[config.mk]
export PLATFORM = asap7
export DESIGN_NAME = shift_add_mac
export DESIGN_NICKNAME = d
export VERILOG_FILES = /design/src/rtl/shift_add_mac.sv
export SDC_FILE = /design/constraint.sdc
export NUM_CORES = 1
export LEC_CHECK = 0
export ABC_AREA = 1
export BUFFER_PORTS_ARGS = -buffer_cell BUFx2_ASAP7_75t_R
export CAP_MARGIN = 20
export CORE_ASPECT_RATIO = 2
export CORE_MARGIN = 3
export CORE_UTILIZATION = 35
export CORNER = BC
export DETAILED_ROUTE_END_ITERATION = 10
export GPL_TIMING_DRIVEN = 0
export HOLD_SLACK_MARGIN = 8.0
export SYNTH_ARGS = -nofsm -noshare
export SYNTH_HDL_FRONTEND = slang
export SYNTH_SLANG_ARGS = --single-unit
[constraint.sdc]
# times in ps, capacitances in fF
create_clock -name clk -period 520 [get_ports clk]
set_clock_uncertainty 10 [all_clocks]
set_input_delay 52 -clock clk [delete_from_list [all_inputs] [get_ports clk]]
set_output_delay 52 -clock clk [all_outputs]
set_load 1 [all_outputs]
[src/rtl/shift_add_mac.sv]
// ---------------------------------------------------------------------------
// shift_add_mac
//
// Iterative shift-and-add multiply-accumulate: p = a*b + c, one multiplier
// bit per clock.  A WIDTH-parametrised sequential version of the 2-bit
// product/carry logic, usable as an arithmetic leaf.
//
// Build option:
//   SHIFT_ADD_MAC_SIGNED_EN  - when defined, a, b, c and p are two's
//                              complement; otherwise all are unsigned.
//
// Parameters:
//   WIDTH      operand width, 2..32 (default 4)
//
// Ports:
//   clk        rising-edge clock
//   rst_n      asynchronous active-low reset
//   in_valid   operand set offered            (input handshake)
//   in_ready   unit can accept operands       (high only in IDLE)
//   a, b, c    multiplicand, multiplier, addend (WIDTH bits)
//   out_valid  p is valid                     (high only in DONE)
//   out_ready  consumer accepts p             (output handshake)
//   p          registered result, 2*WIDTH bits
//   busy       high while in BUSY
//
// Handshakes: a transfer happens on a rising edge where valid and ready are
// both high.  in_ready and out_valid are pure decodes of the registered
// state, so neither depends combinationally on in_valid/out_ready.  Once
// out_valid is high, p is held stable until the transfer completes.
// ---------------------------------------------------------------------------
module shift_add_mac #(
  parameter int WIDTH = 4
) (
  input  logic                 clk,
  input  logic                 rst_n,
  input  logic                 in_valid,
  output logic                 in_ready,
  input  logic [WIDTH-1:0]     a,
  input  logic [WIDTH-1:0]     b,
  input  logic [WIDTH-1:0]     c,
  output logic                 out_valid,
  input  logic                 out_ready,
  output logic [2*WIDTH-1:0]   p,
  output logic                 busy
);

  localparam int PW = 2 * WIDTH;
  localparam int CW = (WIDTH > 2) ? $clog2(WIDTH) : 1;
  localparam logic [CW-1:0] LAST_BIT = CW'(WIDTH - 1);

  typedef enum logic [1:0] {
    S_IDLE = 2'd0,
    S_BUSY = 2'd1,
    S_DONE = 2'd2
  } state_t;

  state_t          state;
  logic [CW-1:0]   cnt;
  logic [PW-1:0]   acc;
  logic [PW-1:0]   a_sh;    // a extended to PW bits, pre-shifted by cnt
  logic [WIDTH-1:0] b_sh;   // b shifted right so the current bit is b_sh[0]
  logic [PW-1:0]   acc_next;

  // Widen an operand to the accumulator width.
  function automatic logic [PW-1:0] extend(input logic [WIDTH-1:0] v);
`ifdef SHIFT_ADD_MAC_SIGNED_EN
    return {{WIDTH{v[WIDTH-1]}}, v};
`else
    return {{WIDTH{1'b0}}, v};
`endif
  endfunction

  // One accumulate step.  In signed mode the top multiplier bit carries
  // weight -2^(WIDTH-1), so its partial product is subtracted.
  always_comb begin
    acc_next = acc;
    if (b_sh[0]) begin
`ifdef SHIFT_ADD_MAC_SIGNED_EN
      if (cnt == LAST_BIT) acc_next = acc - a_sh;
      else                 acc_next = acc + a_sh;
`else
      acc_next = acc + a_sh;
`endif
    end
  end

  // Status outputs are registered alongside the state so they always match
  // a decode of it: in_ready=IDLE, busy=BUSY, out_valid=DONE.
  always_ff @(posedge clk or negedge rst_n) begin
    if (!rst_n) begin
      state     <= S_IDLE;
      cnt       <= '0;
      acc       <= '0;
      a_sh      <= '0;
      b_sh      <= '0;
      p         <= '0;
      in_ready  <= 1'b1;
      busy      <= 1'b0;
      out_valid <= 1'b0;
    end else begin
      case (state)
        S_IDLE: begin
          if (in_valid) begin
            acc      <= extend(c);
            a_sh     <= extend(a);
            b_sh     <= b;
            cnt      <= '0;
            state    <= S_BUSY;
            in_ready <= 1'b0;
            busy     <= 1'b1;
          end
        end
        S_BUSY: begin
          acc  <= acc_next;
          a_sh <= a_sh << 1;
          b_sh <= b_sh >> 1;
          cnt  <= cnt + 1'b1;
          if (cnt == LAST_BIT) begin
            // Final bit: publish the finished sum directly into p.
            p         <= acc_next;
            state     <= S_DONE;
            busy      <= 1'b0;
            out_valid <= 1'b1;
          end
        end
        S_DONE: begin
          if (out_ready) begin
            state     <= S_IDLE;
            out_valid <= 1'b0;
            in_ready  <= 1'b1;
          end
        end
        default: begin
          state     <= S_IDLE;
          in_ready  <= 1'b1;
          busy      <= 1'b0;
          out_valid <= 1'b0;
        end
      endcase
    end
  end

endmodule

==> summary.txt, run 1 <==
Clock tree
  • Clock-pin slew on the worst setup and hold paths: 17 ps
  • Setup bufs post-CTS: 0
  • CTS tree: done
  • Post-CTS resize count: 0
  • Clk root buf: BUFx4
  • H-tree Lvls: 2
  • # clock sinks: 35
  • Hold buffer count at CTS: 0
  • Max clock buf depth: 2
  • Clock Latency Late Sink: 42 ps
  • Inserted Clock Buffers: 5

Critical path
  • Worst setup path class: reg2reg
  • Critical Path Max Stage Delay: 58 ps
  • CP cell instances: NOR2x2, FAx1, INVx1, NAND3x1, NOR2x1, OAI21x1, NAND2x1, AOI21x1, AOI21x1
  • Slowest stage cell, crit path: DFFASRHQNx1
  • Critical Path RT: 546 ps
  • Crit start category: flop
  • Worst Setup End Kind: flop
  • CP arrival: 245 ps
  • Reg2Reg Depth: 9
  • Maximum fanout along the worst path: 4
  • Most used cell, CP: AOI21x1

Synthesis
  • Most used DFF post-synth: DFFASRHQNx1
  • Yosys warnings: 1
  • Syn Std Cell Area: 33.4 µm²
  • Unique cell type count in the Yosys netlist: 33
  • Sequential area share after synthesis: 39.7%
  • Avg Cell Area, Syn: 0.136 µm²
  • Yosys reg bits: 35
  • Post-synthesis cell count: 245
  • Post-synth ARST share: 100%

Floorplan
  • Placement Rows: 50
  • Die Y: 19.8 µm
  • Die width: 12.9 µm
  • Starting density of the core: 36.1%
  • Die Footprint: 256 µm²
  • Ports: 27
  • Core Region: 92.6 µm²

Worst hold path
  • Hold WC Path Type: in2reg
  • Cells on Worst Hold Path: 2

Power
  • Pwr Density: 19700 mW/mm²
  • LEAKAGE: 0.0191 µW
  • VDD IR max: 2.82 mV

Timing
  • Actual transition at the worst max-transition pin: 127 ps
  • Tmin final: 219 ps
  • Final setup vio count: 0
  • Max Clk Rate: 4.56 GHz
  • Setup WS post-layout: 301 ps
  • Crit share post-route: 42.2%
  • Setup TNS: 0 ps
  • Slew headroom: 60.4%
  • Final hold viol count: 0
  • Fin. max-slew vios: 0
  • Unrepaired setup endpoints after global routing: false

Routing
  • Vias: 2152
  • DRC: 0
  • Number of iterations in the first detailed-routing pass: 4
  • Drt initial violations: 60
  • Via density per instance: 5.21
  • Routed wire length: 684 µm
  • Routed wire per std cell: 1.66 µm
  • Detail Route Antenna Nets: 0

Global routing
  • First-pass GRT wire length: 1090 µm
  • Largest net degree at the start of global routing: 36
  • Overall Global Routing Usage: 3.39%
  • Vias in the first global route: 2196
  • GRT overflow: 0

Placed design
  • Area after DPL: 39.7 µm²
  • DP Wirelength: 560 µm
  • Setup Slack @ Placement: 303 ps
  • Gpl congestion: 0.506
  • IO Port Bufs: 26

Final layout
  • Design area: 40.6 µm²
  • Share of cells above drive strength 1: 27.8%
  • Area delta synth->final: 21.5%
  • Antenna fix cells: 0
  • # nets final: 329

Status
  • Status: complete, no violations

Job
  • Total of max-cap violations: 0
## area by class of cell
type	count	area, µm²
Inverter	41	1.85
Buffer	13	1.40
Tap cell	100	2.92
Sequential cell	35	13.3
Tie cell	35	1.53
Fill cell	509	52.0
Multi-Input combinational cell	155	16.8
Timing Repair Buffer	26	1.90
Clock buffer	8	0.889
## critical path, delay by kind of cell, from the launching register on
family	cells	cell delay [ps]
flops	1	58
compound gates	3	34
simple gates	4	57
buf+inv	1	21
fa+ha+maj	1	30
## report_power, final
group          switching, µW  leakage, µW  internal [µW]
clock network           34.0     0.000696           40.8
registers               38.5      0.00394            166
logic                    283       0.0145            237
## sequential cells by signal (all words and copies together), names as in the netlist
register   flops
busy           1
a_sh           8
state          2
out_valid      1
cnt            2
b_sh           4
in_ready       1
acc            8
p              8
## path summary, 6_finish.rpt
path | slack (ps) | end | startpoint
worst max-delay path | 301 | p[6]$_DFFE_PN0P_ | a_sh[0]$_DFFE_PN0P_
worst min-delay path | 13 | a_sh[0]$_DFFE_PN0P_ | a[0]
worst max register to register | 301 | p[6]$_DFFE_PN0P_ | a_sh[0]$_DFFE_PN0P_
worst min register to register | 29 | in_ready$_DFFE_PN1P_ | in_ready$_DFFE_PN1P_
max in group asynchronous | 440 | in_ready$_DFFE_PN1P_ | rst_n
min in group asynchronous | 17 | out_valid$_DFFE_PN0P_ | rst_n
## per-stage QoR
| step | util (%) | hold slack (ps) | instances | power, µW |
|---|---|---|---|---|
| after detailed placement | 42.9 | 29.0 | 405 | 733 |
| after CTS | 43.8 | 12.9 | 413 | 808 |
| final | 43.8 | 13.4 | 413 | 800 |
| after global routing | 43.8 | 12.5 | 413 | 834 |
| after floorplan | - | 16.2 | 279 | 662 |
| after global placement | 42.9 | 28.2 | 405 | 729 |
## cell usage after synthesis, types with 2 or more instances
master	count	area share (%)
OA22x2	2	0.87
AO32x1	5	1.7
BUFx2	2	0.44
OA21x2	7	2.1
INVx2	4	0.70
AO21x2	2	0.61
BUFx3	6	1.6
AO21x1	17	4.5
INVx1	37	4.8
XNOR2x2	3	1.4
XOR2x2	8	3.8
XOR2x1	2	1.0
OA211x2	6	2.1
AND3x1	4	1.0
AOI21x1	10	3.5
NAND2x1	27	7.1
NOR2x2	3	1.3
NAND3x1	3	1.4
AND2x2	3	0.79
BUFx6f	3	1.3
OAI21x1	18	6.3
DFFASRHQNx1	35	40
OAI22x1	2	0.87
NOR2x1	27	7.1
## placed cells by master, fill, tap and decap left out
master,count
AOI21x1,10
DFFASRHQNx1,35
AO21x1,17
XOR2x2,8
NOR2x2,3
AND3x1,4
INVx2,4
AO32x1,5
XNOR2x2,3
BUFx4f,1
XOR2x1,2
TIEHIx1,35
NAND2x2,1
AOI211x1,1
INVx1,37
NAND2x1,27
OA22x2,2
OA21x2,7
FAx1,1
OAI22x1,2
AO21x2,2
AND2x2,3
NOR2x1,27
BUFx8,1
OAI21x1,18
XNOR2x1,1
BUFx4,5
NAND3x1,3
OA211x2,6
OR2x2,1
BUFx3,6
BUFx6f,3
BUFx2,30
BUFx12,1
AO22x1,1
## logic make-up (layout without fill, tap and decap cells)
| kind of cell | after synthesis | count (layout) | synth area share (%) |
|---|---|---|---|
| AND/OR/NAND/NOR | 69 | 69 | 19.4 |
| adder cells (fa/ha/maj) | 1 | 1 | 0.611 |
| buffers and inverters | 54 | 88 | 9.74 |
| AO/OA/AOI/OAI | 71 | 71 | 23.5 |
| XOR/XNOR | 14 | 14 | 6.86 |
| flip-flops | 35 | 35 | 39.7 |
| other | 1 | 35 | 0.131 |
## layer usage
layer  wire length [µm]  vias to the layer above  global-route usage (%)
M1                    -                      872                       -
M2                  201                     1187                    5.20
M3                  405                       70                    8.24
M4                   44                       23                    1.42
M5                   33                        0                    1.36
M6                    0                        0                       0
M7                    0                        -                       0
Note: power is estimated with default switching activity, not from simulation.
==> run 2, diff against run 1 <==
Clock period 520 ps to 210 ps, I/O delays scaled along.
==> run 2 against run 1 <==
  * Hold slack got worse by 3.3 ps
  * Clock power increased by 150%
  * Non-clock buffer count increased by 35
  * Critical path type unchanged
  * Register-to-register slack got worse by 290 ps
==> summary.txt, run 2 (synthesis results as in run 1) <==
Clock tree
  • Clock-pin slew on the worst setup and hold paths: 16 ps (about the same)
  • Clock Latency Late Sink: 41 ps (about the same)
  • H-tree Lvls: 2 (unchanged)
  • Post-CTS resize count: 0 (unchanged)
  • Clk root buf: BUFx4
  • # clock sinks: 35 (unchanged)
  • Max clock buf depth: 2 (unchanged)
  • CTS tree: done
  • Inserted Clock Buffers: 5 (unchanged)

Floorplan
  • Die width: 12.9 µm (unchanged)
  • Die Y: 19.8 µm (unchanged)
  • Starting density of the core: 36.1% (unchanged)
  • Core Region: 92.6 µm² (unchanged)
  • Ports: 27 (unchanged)
  • Placement Rows: 50 (unchanged)
  • Die Footprint: 256 µm² (unchanged)

Routing
  • Routed wire per std cell: 1.61 µm (-2.7%)
  • Via density per instance: 5.13 (-1.5%)
  • Number of iterations in the first detailed-routing pass: 3 (-1)
  • Vias: 2300 (+6.9%)
  • DRC: 0 (unchanged)
  • Routed wire length: 722 µm (+5.6%)
  • Drt initial violations: 56 (-6.7%)
  • Detail Route Antenna Nets: 0 (unchanged)
  • Routed length on M2: 207 µm (+3.0%)
  • Max Used Layer: M5
  • M4 routed WL: 44 µm (unchanged)
  • M3 Wirelength: 429 µm (+5.9%)

Placed design
  • Setup Slack @ Placement: -6.67 ps (-310 ps)
  • Gpl congestion: 0.506 (unchanged)
  • DP Wirelength: 560 µm (unchanged)
  • Dpl cells: 405 (unchanged)
  • IO Port Bufs: 26 (unchanged)

Power
  • LEAKAGE: 0.0209 µW (+9.1%)
  • Pwr Density: 47100 mW/mm² (+140%)
  • VDD IR max: 7.42 mV (+160%)

Global routing
  • Largest net degree at the start of global routing: 35 (-2.8%)
  • Vias in the first global route: 2359 (+7.4%)
  • First-pass GRT wire length: 1160 µm (+6.2%)
  • Overall Global Routing Usage: 3.59% (+0.20 points)
  • GRT overflow: 0 (unchanged)

Timing
  • Setup WS post-layout: 7.26 ps (-294 ps)
  • Final setup vio count: 0 (unchanged)
  • Setup TNS: 0 ps (unchanged)
  • Crit share post-route: 96.5% (+54 points)
  • Tmin final: 203 ps (-16.5 ps)
  • Final hold viol count: 0 (unchanged)
  • Fin. max-slew vios: 0 (unchanged)
  • Max Clk Rate: 4.93 GHz (+8.1%)
  • Slew headroom: 60.6% (+0.19 points)
  • Actual transition at the worst max-transition pin: 126 ps (-0.594 ps)
  • Unrepaired setup endpoints after global routing: false

Final layout
  • Fin cells: 448 (+8.5%)
  • Most frequent cells in the layout: 60 x BUFx2, 37 x INVx1, 35 x DFFASRHQNx1, 35 x TIEHIx1
  • Antenna fix cells: 0 (unchanged)
  • Top flop regs: a_sh (8), acc (8), p (8)
  • Most common cell after layout, fill and taps aside: BUFx2
  • Fillers: 512 (+0.59%)
  • # nets final: 364 (+11%)
  • Share of cells above drive strength 1: 35.1% (+7.3 points)
  • Area delta synth->final: 29.4%

Job
  • Total of max-cap violations: 0 (unchanged)

Critical path
  • Worst Setup End Kind: flop
  • Crit start category: flop
  • Worst setup path class: reg2reg
  • Critical Path RT: 227 ps (-319 ps)
  • CP arrival: 220 ps (-25 ps)
  • Maximum fanout along the worst path: 5 (+1)
  • Crit. Startpoint: a_sh[3]$_DFFE_PN0P_
  • Launch point of the worst reg-to-reg path: a_sh[3]$_DFFE_PN0P_

Status
  • Status: complete, no violations

Worst hold path
  • Hold path start: b[2]
  • Hold WC Path Type: in2reg
## run 2: changes by cell type in the layout (fill, tap and decap cells not counted)
cell	delta
BUFx2	+30
BUFx3	+5
## run 2: per-stage QoR
| step | total power, µW | utilization [%] | hold slack, ps | cell area, µm² |
|---|---|---|---|---|
| 2_1_floorplan | 1640 | - | -14.8 | 34.9 |
| 3_3_place_gp | 1810 | 42.9 | 27.1 | 39.7 |
| 3_5_place_dp | 1810 | 42.9 | 27.7 | 39.7 |
| 4_1_cts | 2040 | 46.5 | 8.57 | 43.0 |
| 5_1_grt | 2120 | 46.7 | 9.61 | 43.2 |
| 6_report | 2030 | 46.7 | 10.2 | 43.2 |
## run 2: layout make-up
type	count	area [µm²]	area share (%)
Multi-Input combinational cell	155	16.8	38.9
Sequential cell	35	13.3	30.7
Timing Repair Buffer	61	4.52	10.5
Tap cell	100	2.92	6.75
Inverter	41	1.85	4.29
Tie cell	35	1.53	3.54
Buffer	13	1.40	3.24
Clock buffer	8	0.889	2.06
## run 2: what timing repair did
action	in CTS	in global routing
hold buffers	30	0
pin swaps	1	0
cloned	0	0
setup buffers	3	2
endpoints found under the setup margin	3	5
hold endpoints to repair	53	0
## run 2: power breakdown
part	switching, µW	internal [µW]	total [µW]
Combinational	725	626	1350
Clock	83.9	101	185
Sequential	85.9	412	498
Total	895	1140	2030
## run 2: routing by layer
layer	GRT usage, %	vias to the layer above
M3	8.79	70
M7	0	-
M4	1.36	25
M6	0	0
M5	1.59	0
M1	-	942
M2	5.45	1263
## run 2: worst paths after layout
| path | endpoint | slack, ps | cells after the start |
|---|---|---|---|
| worst max-delay path | acc[7]$_DFFE_PN0P_ | 7 | 8 |
| max in group asynchronous | a_sh[1]$_DFFE_PN0P_ | 114 | 6 |
| worst min-delay path | b_sh[2]$_DFFE_PN0P_ | 10 | 5 |
| worst max register to register | acc[7]$_DFFE_PN0P_ | 7 | 8 |
| min in group asynchronous | in_ready$_DFFE_PN1P_ | 16 | 6 |
| worst min register to register | b_sh[2]$_DFFE_PN0P_ | 29 | 1 |
## run 2: critical path, cell delays in order, from the launching register on
cell and delay [ps]:
DFFASRHQNx1 60, XOR2x1 34, NAND2x1 18, NOR2x1 12, NAND2x1 11, NAND3x1 9, NAND2x1 11, AOI21x1 12
OAI21x1 12
==> run 3, diff against run 2 <==
Clock period 210 ps to 170 ps, I/O delays scaled along.
==> run 3 against run 2 <==
  * Sequential share of layout area down 1.9 points
  * Maximum frequency is 2.3% higher
  * Hold slack better by 1.4 ps
  * The flow now finishes with violations (setup timing)
  * Critical path depth stayed put
  * Critical endpoint is now acc[6]$_DFFE_PN0P_
  * Sequential cell count stayed put
==> summary.txt, run 3 (synthesis results as in run 1) <==
Power
  • Pwr Density: 60200 mW/mm² (+28%)
  • LEAKAGE: 0.0233 µW (+12%)
  • VDD IR max: 9.66 mV (+30%)

Final layout
  • Fin cells: 473 (+5.6%)
  • Most common cell after layout, fill and taps aside: BUFx2
  • # nets final: 389 (+6.9%)
  • Fillers: 501 (-2.1%)
  • Antenna fix cells: 0 (unchanged)
  • Most frequent cells in the layout: 64 x BUFx2, 36 x INVx1, 35 x DFFASRHQNx1, 35 x TIEHIx1, 27 x NAND2x1
  • Top flop regs: a_sh (8), acc (8), p (8)
  • Share of cells above drive strength 1: 41.0% (+6.0 points)
  • Final design utilization: 49.7% (+3.0 points)
  • Area delta synth->final: 37.8%

Routing
  • DRC: 0 (unchanged)
  • Max Used Layer: M5
  • Detail Route Antenna Nets: 0 (unchanged)
  • Vias: 2406 (+4.6%)
  • Routed wire per std cell: 1.54 µm (-4.2%)
  • Routed length on M2: 207 µm (unchanged)
  • Drt initial violations: 56 (unchanged)
  • M3 Wirelength: 439 µm (+2.3%)
  • Routed wire length: 730 µm (+1.1%)
  • M4 routed WL: 46 µm (+4.5%)
  • Number of iterations in the first detailed-routing pass: 2 (-1)
  • Via density per instance: 5.09 (-0.92%)

Timing
  • Final hold viol count: 0 (unchanged)
  • Actual transition at the worst max-transition pin: 121 ps (-4.80 ps)
  • Final setup vio count: 14 (+14)
  • Fin. max-slew vios: 0 (unchanged)
  • Tmin final: 198 ps (-4.48 ps)
  • Max Clk Rate: 5.04 GHz (+2.3%)
  • Setup WS post-layout: -28.3 ps (-35.5 ps)
  • Final Hold Slack: 11.6 ps (+1.38 ps)
  • Slew headroom: 62.1% (+1.5 points)
  • Unrepaired setup endpoints after global routing: true
  • Crit share post-route: 117% (+20 points)

Clock tree
  • Max clock buf depth: 2 (unchanged)
  • Inserted Clock Buffers: 5 (unchanged)
  • Clock Latency Late Sink: 42 ps (about the same)
  • # clock sinks: 35 (unchanged)
  • Clock-pin slew on the worst setup and hold paths: 17 ps (+2 ps)
  • H-tree Lvls: 2 (unchanged)
  • CTS tree: done
  • Clk root buf: BUFx4

Floorplan
  • Core Region: 92.6 µm² (unchanged)
  • Placement Rows: 50 (unchanged)
  • Die Footprint: 256 µm² (unchanged)
  • Die width: 12.9 µm (unchanged)
  • Die Y: 19.8 µm (unchanged)
  • Starting density of the core: 36.1% (unchanged)
  • Ports: 27 (unchanged)

Global routing
  • Overall Global Routing Usage: 3.64% (+0.048 points)
  • Largest net degree at the start of global routing: 35 (unchanged)
  • First-pass GRT wire length: 1170 µm (+0.43%)
  • GRT overflow: 0 (unchanged)
  • Vias in the first global route: 2417 (+2.5%)

Status
  • Status: finished, violations left
  • Failing checks: setup timing

Critical path
  • Worst Setup End Kind: flop
  • CP arrival: 217 ps (-3 ps)
  • Critical Path RT: 188 ps (-39 ps)
  • Crit start category: flop
  • Worst setup path class: reg2reg
  • Maximum fanout along the worst path: 5 (unchanged)

Placed design
  • IO Port Bufs: 26 (unchanged)
  • Setup Slack @ Placement: -46.7 ps (-40.0 ps)
  • Gpl congestion: 0.501 (-1.0%)
  • Dpl cells: 405 (unchanged)
  • DP Wirelength: 557 µm (-0.61%)

Worst hold path
  • Hold WC Path Type: in2reg

Job
  • Total of max-cap violations: 0 (unchanged)
-- run 3: changes by cell type in the layout (fill, tap and decap cells not counted), sizes merged --
cell,previous run,this run
INV,41,42
BUF,82,106
-- run 3: final timing paths --
kind,startpoint,end,slack [ps],cells past startpoint
min reg2reg,in_ready$_DFFE_PN1P_,in_ready$_DFFE_PN1P_,28,1
min in group asynchronous,rst_n,in_ready$_DFFE_PN1P_,12,6
max reg2reg,acc[4]$_DFFE_PN0P_,acc[6]$_DFFE_PN0P_,-28,8
min,c[3],acc[3]$_DFFE_PN0P_,12,6
max,acc[4]$_DFFE_PN0P_,acc[6]$_DFFE_PN0P_,-28,8
max in group asynchronous,rst_n,acc[0]$_DFFE_PN0P_,80,6
-- run 3: layout make-up --
cell class | count | area [µm²] | share of cell area (%)
Clock inverter | 1 | 0.0729 | 0.158
Clock buffer | 7 | 0.919 | 2.00
Timing Repair Buffer | 87 | 6.74 | 14.6
Buffer | 12 | 1.55 | 3.36
Multi-Input combinational cell | 155 | 17.1 | 37.1
Inverter | 41 | 1.92 | 4.18
Tap cell | 100 | 2.92 | 6.34
Sequential cell | 35 | 13.3 | 28.8
Tie cell | 35 | 1.53 | 3.33
-- run 3: through the flow --
step	total power [µW]	cell area, µm²	setup TNS, ps
3_3_place_gp	2240	39.8	-484
4_1_cts	2760	45.7	-283
5_1_grt	2880	46.0	-385
6_report	2770	46.0	-289
2_1_floorplan	2030	35.0	-252
3_5_place_dp	2250	39.8	-509
-- run 3: critical path: stages, from the launching register on --
cell         delay, ps
DFFASRHQNx1         60
XNOR2x2             34
NOR2x2              11
AOI21x1             12
INVx1               10
OAI21x1              8
NAND2x1             13
AOI21x1             12
OAI21x1             12
-- run 3: per-layer routing --
layer  GRT usage [%]  vias to the layer above
M1                 -                      992
M2              5.80                     1321
M3              8.75                       67
M4              1.33                       26
M5              1.56                        0
M6                 0                        0
M7                 0                        -
-- run 3: timing repair --
action / in CTS / in global routing
endpoints found under the setup margin: 27 / 23
hold buffers: 37 / 0
cloned: 1 / 0
pin swaps: 18 / 12
hold endpoints to repair: 53 / 0
gates resized for setup: 8 / 9
setup buffers: 22 / 1
-- run 3: report_power, final --
| group | leakage (µW) | switching (µW) | internal (µW) |
|---|---|---|---|
| sequential | 0.00394 | 104 | 509 |
| combinational | 0.0185 | 957 | 950 |
| clock | 0.000810 | 111 | 139 |
